==> src/rtl/ps2_mouse_to_host.sv <==
// PS/2 mouse receive path: line conditioning, 11-bit frame deframing with
// odd-parity checking, an inter-edge timeout, and 3-byte movement packet assembly.
module ps2_mouse_to_host #(
  parameter int FILTER_LEN     = 4,
  parameter int TIMEOUT_CYCLES = 200000
) (
  input  logic       clk,
  input  logic       rst,
  input  logic       ps2_clk,
  input  logic       ps2_data,
  input  logic       pkt_en,
  output logic [7:0] rx_byte,
  output logic       rx_byte_valid,
  output logic       frame_err,
  output logic       pkt_valid,
  output logic [8:0] dx,
  output logic [8:0] dy,
  output logic [2:0] btn,
  output logic [1:0] ovf
);

  localparam int FW = $clog2(FILTER_LEN + 1);
  localparam int TW = $clog2(TIMEOUT_CYCLES + 1);
  localparam logic [FW-1:0] FILT_LAST = FW'(FILTER_LEN - 1);
  localparam logic [TW-1:0] TO_MAX    = TW'(TIMEOUT_CYCLES);
  localparam logic [TW-1:0] TO_LAST   = TW'(TIMEOUT_CYCLES - 1);

  typedef enum logic [1:0] {StIdle, StData, StParity, StStop} frameState_e;

  logic [1:0]    clkSync_q, dataSync_q;
  logic [FW-1:0] filtCnt_q;
  logic          filtClk_q, filtClkPrev_q;
  logic          fallEdge, dataBit;
  frameState_e   frameState_q, frameState_d;
  logic [7:0]    shift_q;
  logic [2:0]    bitCnt_q;
  logic          parity_q;
  logic          stopOk, stopBad, toAbort, toHit;
  logic [TW-1:0] toCnt_q;
  logic [7:0]    rxByte_q;
  logic          rxByteValid_q, frameErr_q;
  logic [1:0]    pktIdx_q;
  logic [6:0]    hdr_q;
  logic [7:0]    byte1_q;
  logic          pktValid_q;
  logic [8:0]    dx_q, dy_q;
  logic [2:0]    btn_q;
  logic [1:0]    ovf_q;

  assign fallEdge = filtClkPrev_q & ~filtClk_q;
  assign dataBit  = dataSync_q[1];
  assign toHit    = !fallEdge && (toCnt_q == TO_LAST);

  // Two-stage synchronisers for both asynchronous PS/2 lines, idling high.
  always_ff @(posedge clk) begin
    if (rst) begin
      clkSync_q  <= 2'b11;
      dataSync_q <= 2'b11;
    end else begin
      clkSync_q  <= {clkSync_q[0], ps2_clk};
      dataSync_q <= {dataSync_q[0], ps2_data};
    end
  end

  // Deglitch filter: the clock level flips only after FILTER_LEN differing samples in a row.
  always_ff @(posedge clk) begin
    if (rst) begin
      filtCnt_q     <= '0;
      filtClk_q     <= 1'b1;
      filtClkPrev_q <= 1'b1;
    end else begin
      filtClkPrev_q <= filtClk_q;
      if (clkSync_q[1] == filtClk_q) begin
        filtCnt_q <= '0;
      end else if (filtCnt_q == FILT_LAST) begin
        filtClk_q <= clkSync_q[1];
        filtCnt_q <= '0;
      end else begin
        filtCnt_q <= filtCnt_q + 1'b1;
      end
    end
  end

  // Frame FSM state register.
  always_ff @(posedge clk) begin
    if (rst) frameState_q <= StIdle;
    else     frameState_q <= frameState_d;
  end

  // Frame FSM next state: one step per filtered falling edge, abort to idle on timeout.
  always_comb begin
    frameState_d = frameState_q;
    if (fallEdge) begin
      case (frameState_q)
        StIdle:   if (!dataBit) frameState_d = StData;
        StData:   if (bitCnt_q == 3'd7) frameState_d = StParity;
        StParity: frameState_d = StStop;
        StStop:   frameState_d = StIdle;
        default:  frameState_d = StIdle;
      endcase
    end else if (toAbort) begin
      frameState_d = StIdle;
    end
  end

  // Frame FSM outputs: stop-bit verdict and timeout abort.
  always_comb begin
    stopOk  = 1'b0;
    stopBad = 1'b0;
    toAbort = 1'b0;
    if (fallEdge && frameState_q == StStop) begin
      if (dataBit && (^{shift_q, parity_q})) stopOk = 1'b1;
      else                                   stopBad = 1'b1;
    end
    if (toHit && frameState_q != StIdle) toAbort = 1'b1;
  end

  // Frame datapath: shift data LSB first and capture the parity bit.
  always_ff @(posedge clk) begin
    if (rst) begin
      shift_q  <= '0;
      bitCnt_q <= '0;
      parity_q <= 1'b0;
    end else if (fallEdge) begin
      case (frameState_q)
        StIdle:   bitCnt_q <= '0;
        StData: begin
          shift_q  <= {dataBit, shift_q[7:1]};
          bitCnt_q <= bitCnt_q + 3'd1;
        end
        StParity: parity_q <= dataBit;
        default:  ;
      endcase
    end
  end

  // Inter-edge timeout counter: clears on each falling edge, saturates at the limit.
  always_ff @(posedge clk) begin
    if (rst)                    toCnt_q <= '0;
    else if (fallEdge)          toCnt_q <= '0;
    else if (toCnt_q != TO_MAX) toCnt_q <= toCnt_q + 1'b1;
  end

  // Byte report: load on a good frame, pulse an error on a bad frame or aborted frame.
  always_ff @(posedge clk) begin
    if (rst) begin
      rxByte_q      <= '0;
      rxByteValid_q <= 1'b0;
      frameErr_q    <= 1'b0;
    end else begin
      rxByteValid_q <= stopOk;
      frameErr_q    <= stopBad | toAbort;
      if (stopOk) rxByte_q <= shift_q;
    end
  end

  // Packet assembler: resync on header bit 3, publish all fields together on the third byte.
  always_ff @(posedge clk) begin
    if (rst) begin
      pktIdx_q   <= '0;
      hdr_q      <= '0;
      byte1_q    <= '0;
      pktValid_q <= 1'b0;
      dx_q       <= '0;
      dy_q       <= '0;
      btn_q      <= '0;
      ovf_q      <= '0;
    end else begin
      pktValid_q <= 1'b0;
      if (!pkt_en || frameErr_q || toHit) begin
        pktIdx_q <= '0;
      end else if (rxByteValid_q) begin
        case (pktIdx_q)
          2'd0: begin
            if (rxByte_q[3]) begin
              hdr_q    <= {rxByte_q[7:4], rxByte_q[2:0]};
              pktIdx_q <= 2'd1;
            end
          end
          2'd1: begin
            byte1_q  <= rxByte_q;
            pktIdx_q <= 2'd2;
          end
          2'd2: begin
            dx_q       <= {hdr_q[3], byte1_q};
            dy_q       <= {hdr_q[4], rxByte_q};
            btn_q      <= hdr_q[2:0];
            ovf_q      <= hdr_q[6:5];
            pktValid_q <= 1'b1;
            pktIdx_q   <= 2'd0;
          end
          default: pktIdx_q <= 2'd0;
        endcase
      end
    end
  end

  assign rx_byte       = rxByte_q;
  assign rx_byte_valid = rxByteValid_q;
  assign frame_err     = frameErr_q;
  assign pkt_valid     = pktValid_q;
  assign dx            = dx_q;
  assign dy            = dy_q;
  assign btn           = btn_q;
  assign ovf           = ovf_q;

endmodule

==> config.mk <==
export PLATFORM = asap7
export DESIGN_NAME = ps2_mouse_to_host
export DESIGN_NICKNAME = d
export VERILOG_FILES = /design/src/rtl/ps2_mouse_to_host.sv
export SDC_FILE = /design/constraint.sdc
export NUM_CORES = 1
export LEC_CHECK = 0
export BUFFER_PORTS_ARGS = -buffer_cell BUFx2_ASAP7_75t_R
export CAP_MARGIN = 30
export CELL_PAD_IN_SITES_DETAIL_PLACEMENT = 0
export CELL_PAD_IN_SITES_GLOBAL_PLACEMENT = 2
export CORE_MARGIN = 1.2
export CORE_UTILIZATION = 41
export CORNER = BC
export CTS_BUF_LIST = BUFx4_ASAP7_75t_R BUFx8_ASAP7_75t_R
export CTS_CLUSTER_SIZE = 20
export DETAILED_ROUTE_END_ITERATION = 12
export GPL_TIMING_DRIVEN = 0
export PLACE_DENSITY_LB_ADDON = 0.12
export SETUP_SLACK_MARGIN = 40.0
export SYNTH_ARGS = -nofsm -noshare
export SYNTH_HDL_FRONTEND = slang
export SYNTH_SLANG_ARGS = --single-unit
==> constraint.sdc <==
# times in ps, capacitances in fF
create_clock -name clk -period 290 [get_ports clk]
set_input_delay 14.5 -clock clk [delete_from_list [all_inputs] [get_ports clk]]
set_output_delay 14.5 -clock clk [all_outputs]
set_load 1 [all_outputs]
==> results_dict.tcl, run 1 <==
set metrics [dict create \
    flow.area_growth_from_synthesis_pct 11.78 \
    core_area_sq_um 136.0 \
    slew-limit-headroom_pct 85.88 \
    min-delay-path-class "primary input to flip-flop" \
    reg2reg_slack_ps 47 \
    routed.top_layer "M5" \
    yosys_register_bits 92 \
    achievable-frequency_mhz 4118 \
    period_needed_ps 242.8 \
    cts_setup_buffers 0 \
    detail-route-antenna-nets 0 \
    crit_path_top_delay_cell "DFFHQNx1" \
    grtUsageTotal_pct 6.268 \
    cts_hold_buf 4 \
    cts_htree_levels 3 \
    length_of_routed_m4_wiring_um 55 \
    timing.critical_path.fanout_max 8 \
    largest_net_degree_at_the_start_of_global_routing 13 \
    initial_utilization_pct 41.95 \
    final-max-slew-violation-count 0 \
    cts_made_buffers 9 \
    sequential_element_share_of_the_synthesized_area_pct 47.01 \
    worstSetupEndpointType "flip-flop" \
    die_w_um 14.20 \
    routed_wl_um 973 \
    grt_setup_unrepaired "no" \
    power.ir.vdd_worst_v 0.003736 \
    synth_async_sr_flop_share_pct 0 \
    worst_pin_slew_ps 45.19 \
    io_buffer_count 38 \
    period_share_pct 83.74 \
    post_cts.resized_instances 0 \
    clock_sinks 92 \
    placement.cell_area_sq_um 62.34 \
    grt_first_pass_wirelength_um 1587 \
    dr.first_iter.drc_count 104 \
    io-pin-count 39 \
    routedWlPerCell_um 1.750 \
    crit_type "flip-flop to flip-flop" \
    synth_area_sq_um 57.07 \
    cts-root-to-sink-buffers 2 \
    placed_wire_length_estimate_after_detailed_placement_um 727.4 \
    cts.clk_slew.worst_paths_ps 18 \
    cp_cell_sequence "OR5x2 -> OR4x1 -> BUFx6f -> OR4x2 -> OR2x6 -> OAI21x1 -> AND3x2" \
    required_ps 330 \
    insertedDiodeCount 0 \
    ys_types 32 \
    cp.arrival_ps 283 \
    routed_via_density 6.358 \
    synth_ff_type "DFFHQNx1" \
    total_leakage_power_nw 38.62 \
    finalSetupViolCount 0 \
    drtPass1Iterations 2 \
    tritoncts_clock_tree "built" \
    postSynthCellCount 416 \
    routed-via-count 3535 \
    final_hold_viol_count 0 \
    drive_above_1_share_pct 29.36 \
    via_count_of_the_first_global_routing_pass 3408 \
    globalplace.congestion 0.5187 \
    max_cap_violations 0 \
    clock_skew_ps 2.845 \
    synthesized_netlist_net_count 421 \
    design.final.nets 475 \
    m3_wirelength_um 458 \
    insertion_delay_ps 48 \
    synth-warning-count 1 \
    die-height_um 14.20 \
    post_route_cell_area_sq_um 63.79 \
    cts_root_buf "BUFx4" \
    pwr_density_cell_nw_per_um2 11660 \
    crit_path_start_kind "flip-flop" \
    drt-m2-wl_um 428 \
    slowest_stage_delay_on_critical_path_ps 52 \
    fin_hold_ws_ps 2.433 \
    post_synth.cell_area_avg_sq_um 0.1372 \
    std_cell_rows 43 \
    die_area_sq_um 201.6 \
    overflow 0 \
    outcome "finished clean" \
    final.setup.tns_ps 0 \
    drt_drc_violations_left 0 \
]
-- path summary, 6_finish.rpt --
check	start	end	cells after the start
hold reg to reg	clkSync_q[0]$_SDFF_PP1_	clkSync_q[1]$_SDFF_PP1_	1
hold / removal	ps2_data	dataSync_q[0]$_SDFF_PP1_	4
setup / recovery	toCnt_q[0]$_SDFFE_PP0P_	toCnt_q[17]$_SDFFE_PP0P_	7
setup reg to reg	toCnt_q[0]$_SDFFE_PP0P_	toCnt_q[17]$_SDFFE_PP0P_	7
-- through the flow --
stage          setup slack [ps]  utilization (%)  std cells  power, mW
2_1_floorplan             52.43                -        416     0.5257
3_3_place_gp              44.12            45.83        540     0.5303
3_5_place_dp              44.38            45.83        540     0.5303
4_1_cts                   48.07            46.83        555     0.7488
5_1_grt                   41.39            46.89        556     0.7633
6_report                  47.16            46.89        556     0.7437
-- power breakdown --
group          internal, mW  total [mW]  switching, mW
logic                0.0147      0.0320         0.0172
registers             0.478       0.481        0.00284
clock network        0.0839       0.231          0.147
-- logic make-up (layout without fill, tap and decap cells) --
| family | count (synthesis) | count (layout) | synth area share [%] |
|---|---|---|---|
| xor+xnor | 13 | 13 | 3.679 |
| simple gates | 128 | 128 | 21.28 |
| flops | 92 | 92 | 47.01 |
| compound gates | 107 | 107 | 21.03 |
| buf+inv | 76 | 130 | 7.001 |
-- cells in the mapped netlist, drive strengths merged (5+ instances only) --
| master | number | area (sq um) |
|---|---|---|
| INV | 56 | 2.449 |
| AND2 | 11 | 0.9623 |
| OR4 | 6 | 0.6269 |
| AND3 | 18 | 1.589 |
| BUF | 20 | 1.545 |
| AOI211 | 8 | 1.400 |
| OAI21 | 5 | 0.5832 |
| AND5 | 5 | 0.5832 |
| XNOR2 | 9 | 1.458 |
| AOI21 | 34 | 3.966 |
| AO21 | 35 | 3.062 |
| AND4 | 13 | 1.327 |
| NOR2 | 13 | 1.137 |
| OR2 | 11 | 1.137 |
| OR3 | 12 | 1.064 |
| DFFHQN | 92 | 26.83 |
| OA211 | 21 | 2.449 |
| NAND2 | 35 | 3.062 |
-- critical path, delay by kind of cell (launching register included) --
family	cells	cell delay (ps)
buf+inv	1	16
simple gates	5	156
flops	1	52
compound gates	1	9
-- flip-flops by register name, indices dropped and copies added (netlist names) --
signal and count:
clkSync_q 2, frame_err 1, filtCnt_q 3, pktIdx_q 2, dataSync_q 2, parity_q 1, ovf 2, rx_byte_valid 1
byte1_q 8, pkt_valid 1, toCnt_q 18, dx 9, bitCnt_q 3, filtClkPrev_q 1, shift_q 8, rx_byte 8
filtClk_q 1, dy 9, btn 3, frameState_q 2, hdr_q 7
-- layout make-up --
class                      instances  area, sq um
buffer                            20        1.545
fill                             725        72.26
inverter                          56        2.449
clock inverter                     1      0.05832
sequential                        92        26.83
timing repair buffer              43        3.135
multi-input combinational        248        26.24
tap                               86        2.508
clock buffer                      10        1.021
-- layer usage --
| metal | track usage [%] | vias to the layer above |
|---|---|---|
| M3 | 12.14 | 104 |
| M7 | 0 | - |
| M6 | 0 | 0 |
| M1 | - | 1506 |
| M4 | 1.717 | 28 |
| M5 | 2.756 | 0 |
| M2 | 14.08 | 1897 |
-- cells in the final DEF (no fill, tap or decap), types with 3 or more instances in the layout --
master / instances
DFFHQNx1: 92
BUFx2: 61
INVx1: 56
NAND2x1: 35
AO21x1: 35
AOI21x1: 34
OA211x2: 21
AND3x1: 17
NOR2x1: 13
AND4x1: 13
OR3x1: 11
AND2x2: 11
BUFx4: 10
XNOR2x2: 8
AOI211x1: 8
OR2x2: 7
OR4x1: 5
OAI21x1: 5
AND5x1: 5
XOR2x2: 4
OR2x4: 3
OA21x2: 3
Note: power is estimated with default switching activity, not from simulation.
==> run 2, diff against run 1 <==
Settings changed: ABC_AREA set to 1, CORE_UTILIZATION 41 to 37.
Clock period 290 ps to 210 ps, I/O delays scaled along.
==> run 2 against run 1 <==
Against the previous run:
- power up 51%
- critical path depth up 4
- largest cell class is now multi-input combinational cells
- flip-flop and latch count unchanged
- critical path type unchanged
- non-clock buffer count up 52
==> results_dict.tcl, run 2 <==
set metrics [dict create \
    total_leakage_power_nw 55.98 \
    sequential_element_share_of_the_synthesized_area_pct 38.82 \
    final-max-slew-violation-count 0 \
    grt_first_pass_wirelength_um 2114 \
    crit_type "flip-flop to flip-flop" \
    synth_async_sr_flop_share_pct 0 \
    drt-m2-wl_um 572 \
    dr.first_iter.drc_count 81 \
    m3_wirelength_um 661 \
    largest_net_degree_at_the_start_of_global_routing 16 \
    cts_root_buf "BUFx4" \
    cp_cell_sequence "INVx2 -> NAND2x2 -> AND3x1 -> AND4x2 -> AOI21x1 -> BUFx6f -> INVx4 -> BUFx12f -> BUFx6f -> OAI21x1 -> AOI21x1" \
    max_cap_violations 0 \
    synthesized_netlist_net_count 528 \
    tritoncts_clock_tree "built" \
    cts-root-to-sink-buffers 2 \
    insertedDiodeCount 0 \
    required_ps 248 \
    overflow 0 \
    routedWlPerCell_um 1.802 \
    flow.area_growth_from_synthesis_pct 20.11 \
    power.ir.vdd_worst_v 0.004781 \
    netlist.area_leader.share_pct 38.82 \
    synth_area_leader_cell "DFFHQNx1" \
    core_area_sq_um 183.7 \
    max_flop_register "toCnt_q" \
    final.setup.worst_slack_ps 6.393 \
    clock_sinks 92 \
    clock_skew_ps 3.193 \
    period_needed_ps 203.6 \
    critical_path.startpoint "filtClkPrev_q$_SDFF_PP1_" \
    min-delay-path-class "primary input to flip-flop" \
    initial_utilization_pct 37.62 \
    worstSetupEndpointType "flip-flop" \
    final_hold_viol_count 0 \
    drive_above_1_share_pct 34.18 \
    crit_path_start_kind "flip-flop" \
    io_buffer_count 37 \
    slowest_stage_delay_on_critical_path_ps 44 \
    globalplace.congestion 0.5221 \
    hold_path.startpoint "rst" \
    via_count_of_the_first_global_routing_pass 4284 \
    die-height_um 16.07 \
    synth.top_cells.by_count "INVx1 (98), DFFHQNx1 (92), AOI21x1 (54)" \
    slew-limit-headroom_pct 77.24 \
    placed_wire_length_estimate_after_detailed_placement_um 932.7 \
    synth_most_common_cell "INVx1" \
    drt_drc_violations_left 0 \
    yosys_register_bits 92 \
    grtUsageTotal_pct 6.361 \
    length_of_routed_m4_wiring_um 48 \
    design.final.nets 629 \
    placement.cell_area_sq_um 75.03 \
    largest_register_ffs 18 \
    routed_wl_um 1314 \
    insertion_delay_ps 49 \
    io-pin-count 39 \
    routed-via-count 4487 \
    cts.clk_slew.worst_paths_ps 21 \
    r2r_start "filtClkPrev_q$_SDFF_PP1_" \
    cts_htree_levels 3 \
    hold_path_stages 4 \
    mostFrequentLayoutCell "INVx1" \
    die_area_sq_um 258.1 \
    pwr_density_cell_nw_per_um2 13570 \
    most-common-layout-cells "INVx1 (91), DFFHQNx1 (90), BUFx2 (56), AOI21x1 (54), OAI21x1 (52)" \
    std_cell_rows 50 \
    synth_ff_type "DFFHQNx1" \
    synth-warning-count 1 \
    outcome "finished clean" \
    worst_pin_slew_ps 72.84 \
    post_route_cell_area_sq_um 83.00 \
    timing.critical_path.fanout_max 7 \
    worst-r2r-cell-count 11 \
    grt_setup_unrepaired "yes" \
    cts_made_buffers 9 \
    detail-route-antenna-nets 0 \
    die_w_um 16.07 \
    pre_cts_slack_ps -16.30 \
    period_share_pct 96.96 \
    cp.arrival_ps 241 \
    crit_path_top_delay_cell "DFFHQNx1" \
    synth.top_cells.by_area "DFFHQNx1 (39%), NAND3x1 (11%), AOI21x1 (9.1%), OAI21x1 (8.8%), INVx1 (6.2%)" \
    postSynthCellCount 523 \
    drtPass1Iterations 2 \
    routed_via_density 6.155 \
    achievable-frequency_mhz 4911 \
    synth_area_sq_um 69.11 \
    final.setup.tns_ps 0 \
    ys_types 32 \
    finalSetupViolCount 0 \
    post_synth.cell_area_avg_sq_um 0.1321 \
]
run 2: cell count changes in the layout (fill, tap and decap cells not counted), moves of 8 or more:
| cell | delta |
|---|---|
| OR3x1 | -11 |
| BUFx6f | +9 |
| AOI211x1 | -8 |
| NOR2x1 | +10 |
| AO21x1 | -22 |
| NAND2x1 | -20 |
| OAI21x1 | +47 |
| AOI21x1 | +20 |
| OA211x2 | -18 |
| NAND3x1 | +46 |
| INVx1 | +35 |
| AND4x1 | -10 |
| BUFx3 | +39 |
| OA21x2 | +24 |
run 2: final timing paths:
check                                           endpoint  slack (ps)
worst max-delay path               hdr_q[0]$_SDFFE_PP0P_           6
worst min-delay path              filtClk_q$_SDFFE_PP1P_           5
worst max register to register     hdr_q[0]$_SDFFE_PP0P_           6
worst min register to register  dataSync_q[1]$_SDFF_PP1_          31
run 2: through the flow:
stage / util [%] / total power [mW] / hold slack (ps) / cells
5_1_grt: 45.18 / 1.154 / 2.463 / 729
2_1_floorplan: - / 0.7435 / 15.05 / 523
6_report: 45.18 / 1.126 / 4.503 / 729
3_5_place_dp: 40.84 / 0.7523 / 26.63 / 660
4_1_cts: 44.71 / 1.133 / 2.046 / 721
3_3_place_gp: 40.84 / 0.7523 / 26.70 / 660
run 2: critical path: cells and delay by family, from the launching register on:
family | cells | cell delay (ps)
buf+inv | 5 | 60
compound gates | 3 | 27
flops | 1 | 44
simple gates | 3 | 56
run 2: cell families (layout without fill, tap and decap cells):
logic type      after synthesis  count (layout)  share of synthesized area, %
buf+inv                     126             231                         10.32
xor+xnor                     14              14                         3.270
simple gates                141             142                         23.40
compound gates              150             150                         24.20
flops                        92              92                         38.82
run 2: routing by layer:
metal  GRT usage, %  vias to the layer above
M1                -                     1891
M2            14.35                     2470
M3            13.12                       98
M4            1.381                       26
M5            1.967                        2
M6                0                        0
M7                0                        -
run 2: power by group:
part,internal (mW),total (mW),leakage (nW),switching (mW)
logic,0.0359,0.0817,39.8,0.0458
registers,0.659,0.661,15.0,0.00249
clock network,0.140,0.384,1.16,0.244
run 2: cell type report:
| type | instances | area (sq um) |
|---|---|---|
| multi-input combinational | 306 | 36.14 |
| clock buffer | 10 | 1.094 |
| inverter | 100 | 4.578 |
| timing repair buffer | 89 | 7.844 |
| buffer | 26 | 3.106 |
| fill | 944 | 100.7 |
| sequential | 92 | 26.86 |
| tap | 100 | 2.916 |
| clock inverter | 6 | 0.4666 |
run 2: timing repair:
item,4_1_cts,5_1_grt
gates cloned,4,0
gates resized for setup,31,6
setup buffers,34,8
endpoints found under the setup margin,70,70
pin swaps,22,25
hold buffers,7,0
hold endpoints to repair,29,0
==> run 3, diff against run 2 <==
Settings changed: CORE_ASPECT_RATIO set to 0.7.
==> run 3 against run 2 <==
Against the previous run:
- worst setup slack got worse by 4.3 ps
- critical path depth decreased by 2
- clock-buffer cell count unchanged
- flip-flop and latch count unchanged
- global-route usage increased by 0.28 points
- routed wire length increased by 5.3%
- non-clock buffer count decreased by 16
- power decreased by 0.77%
- design area decreased by 0.33%
- combinational power decreased by 1%
- via count increased by 1.0%
==> results_dict.tcl, run 3 (synthesis results as in run 2) <==
set metrics [dict create \
    outcome "finished clean" \
    finalSetupViolCount 0 \
    fin_hold_ws_ps 5.946 \
    mostFrequentLayoutCell "DFFHQNx1" \
    cp.arrival_ps 246 \
    period_needed_ps 207.9 \
    timing.critical_path.fanout_max 8 \
    flow.area_growth_from_synthesis_pct 19.70 \
    insertedDiodeCount 0 \
    io_buffer_count 37 \
    drive_above_1_share_pct 33.93 \
    routedWlPerCell_um 1.990 \
    via_count_of_the_first_global_routing_pass 4242 \
    placed_cells 642 \
    overflow 0 \
    drtPass1Iterations 4 \
    cts.clk_slew.worst_paths_ps 22 \
    m3_wirelength_um 597 \
    initial_utilization_pct 38.41 \
    cts-root-to-sink-buffers 2 \
    placed_wire_length_estimate_after_detailed_placement_um 999 \
    die-height_um 13.83 \
    total_power_mw 1.118 \
    slowest_stage_delay_on_critical_path_ps 43 \
    final.setup.tns_ps 0 \
    cts_root_buf "BUFx4" \
    io-pin-count 39 \
    grt_setup_unrepaired "yes" \
    hold_path.startpoint "rst" \
    max_flop_register "toCnt_q" \
    routed.top_layer "M5" \
    routed_wl_um 1383 \
    power.ir.vdd_worst_v 0.005628 \
    hold_path_stages 4 \
    max_cap_violations 0 \
    insertion_delay_ps 50 \
    reg2reg_slack_ps 2 \
    min_delay_worst_endpoint "filtClk_q$_SDFFE_PP1P_" \
    clock_skew_ps 2.881 \
    routed-via-count 4532 \
    pwr_density_cell_nw_per_um2 13510 \
    ff_to_ff_end "rx_byte[5]$_SDFFE_PP0P_" \
    dr.first_iter.drc_count 37 \
    worst_pin_slew_ps 74.00 \
    grtUsageTotal_pct 6.645 \
    r2r_start "shift_q[3]$_SDFFE_PP0P_" \
    die_w_um 18.73 \
    total_leakage_power_nw 55.48 \
    worstSetupEndpointType "flip-flop" \
    cts_made_buffers 9 \
    period_share_pct 98.99 \
    cp_cell_sequence "XOR2x2 -> XOR2x2 -> BUFx6f -> XOR2x1 -> NAND2x1 -> AOI21x1 -> BUFx6f -> NAND3x2 -> AOI21x1" \
    cts_htree_levels 3 \
    worst-r2r-cell-count 9 \
    length_of_routed_m4_wiring_um 81 \
    achievable-frequency_mhz 4810 \
    crit_type "flip-flop to flip-flop" \
    die_area_sq_um 259.2 \
    routed_via_density 6.521 \
    most-common-layout-cells "DFFHQNx1 (90), INVx1 (89), BUFx2 (56), AOI21x1 (54), OAI21x1 (52)" \
    drt-m2-wl_um 678 \
    largest_net_degree_at_the_start_of_global_routing 16 \
    post_layout_nonfiller_instances 695 \
    detail-route-antenna-nets 0 \
    clock_sinks 92 \
    grt_first_pass_wirelength_um 2179 \
    required_ps 248 \
    largest_register_ffs 18 \
    design.final.nets 613 \
    tritoncts_clock_tree "built" \
    slew-limit-headroom_pct 76.88 \
    final-max-slew-violation-count 0 \
    crit_path_start_kind "flip-flop" \
    drt_drc_violations_left 0 \
    std_cell_rows 41 \
    final_hold_viol_count 0 \
    crit_path_top_delay_cell "DFFHQNx1" \
    globalplace.congestion 0.5200 \
    min-delay-path-class "primary input to flip-flop" \
    core_area_sq_um 179.9 \
]
-- run 3: layout make-up --
| type | instances | area (sq um) |
|---|---|---|
| buffer | 26 | 3.426 |
| clock buffer | 10 | 1.021 |
| clock inverter | 6 | 0.4811 |
| fill | 920 | 97.20 |
| inverter | 100 | 4.841 |
| multi-input combinational | 306 | 37.27 |
| sequential | 92 | 26.86 |
| tap | 82 | 2.391 |
| timing repair buffer | 73 | 6.444 |
-- run 3: per-stage QoR --
step           area (sq um)  util, %  setup slack [ps]
6_report              82.73    45.98             2.115
5_1_grt               82.73    45.98            -3.380
3_3_place_gp          74.50    41.41            -20.59
3_5_place_dp          74.50    41.41            -21.11
2_1_floorplan         69.42        -           -0.3214
4_1_cts               80.70    44.85             3.014
-- run 3: worst max-delay path by stage --
stage	start	to	slack, ps
final	shift_q[3]$_SDFFE_PP0P_	rx_byte[5]$_SDFFE_PP0P_	2
after global routing	shift_q[1]$_SDFFE_PP0P_	rx_byte[4]$_SDFFE_PP0P_	-3
after CTS	filtClk_q$_SDFFE_PP1P_	hdr_q[6]$_SDFFE_PP0P_	3
after detailed placement	filtClk_q$_SDFFE_PP1P_	ovf[1]$_SDFFE_PP0P_	-21
after global placement	filtClk_q$_SDFFE_PP1P_	hdr_q[6]$_SDFFE_PP0P_	-21
after floorplan	filtClk_q$_SDFFE_PP1P_	hdr_q[0]$_SDFFE_PP0P_	-0.3
-- run 3: what timing repair did --
item                                    CTS  global route
gates resized for setup                  34            21
endpoints found under the hold margin     5             0
pin swaps                                31            24
hold buffers                              7             0
setup buffers                            23             4
endpoints found under the setup margin   70            71
cloned                                    3             0
-- run 3: report_power, final --
part           switching (mW)  internal, mW  leakage [nW]  total [mW]
Combinational          0.0463        0.0345          39.3      0.0809
Sequential            0.00255         0.659          15.0       0.661
Clock                   0.245         0.130          1.10       0.376
-- run 3: worst max-delay path, delay by kind of cell (launching register included) --
family                 cells  cell delay, ps
AO/OA/AOI/OAI              2              19
XOR/XNOR                   3              75
buffers and inverters      2              36
flip-flops                 1              43
AND/OR/NAND/NOR            2              18
-- run 3: per-layer routing --
layer / vias to the layer above / track usage, %
M2: 2519 / 17.52
M3: 136 / 11.56
M7: - / 0
M5: 0 / 1.513
M6: 0 / 0
M1: 1852 / -
M4: 25 / 2.093
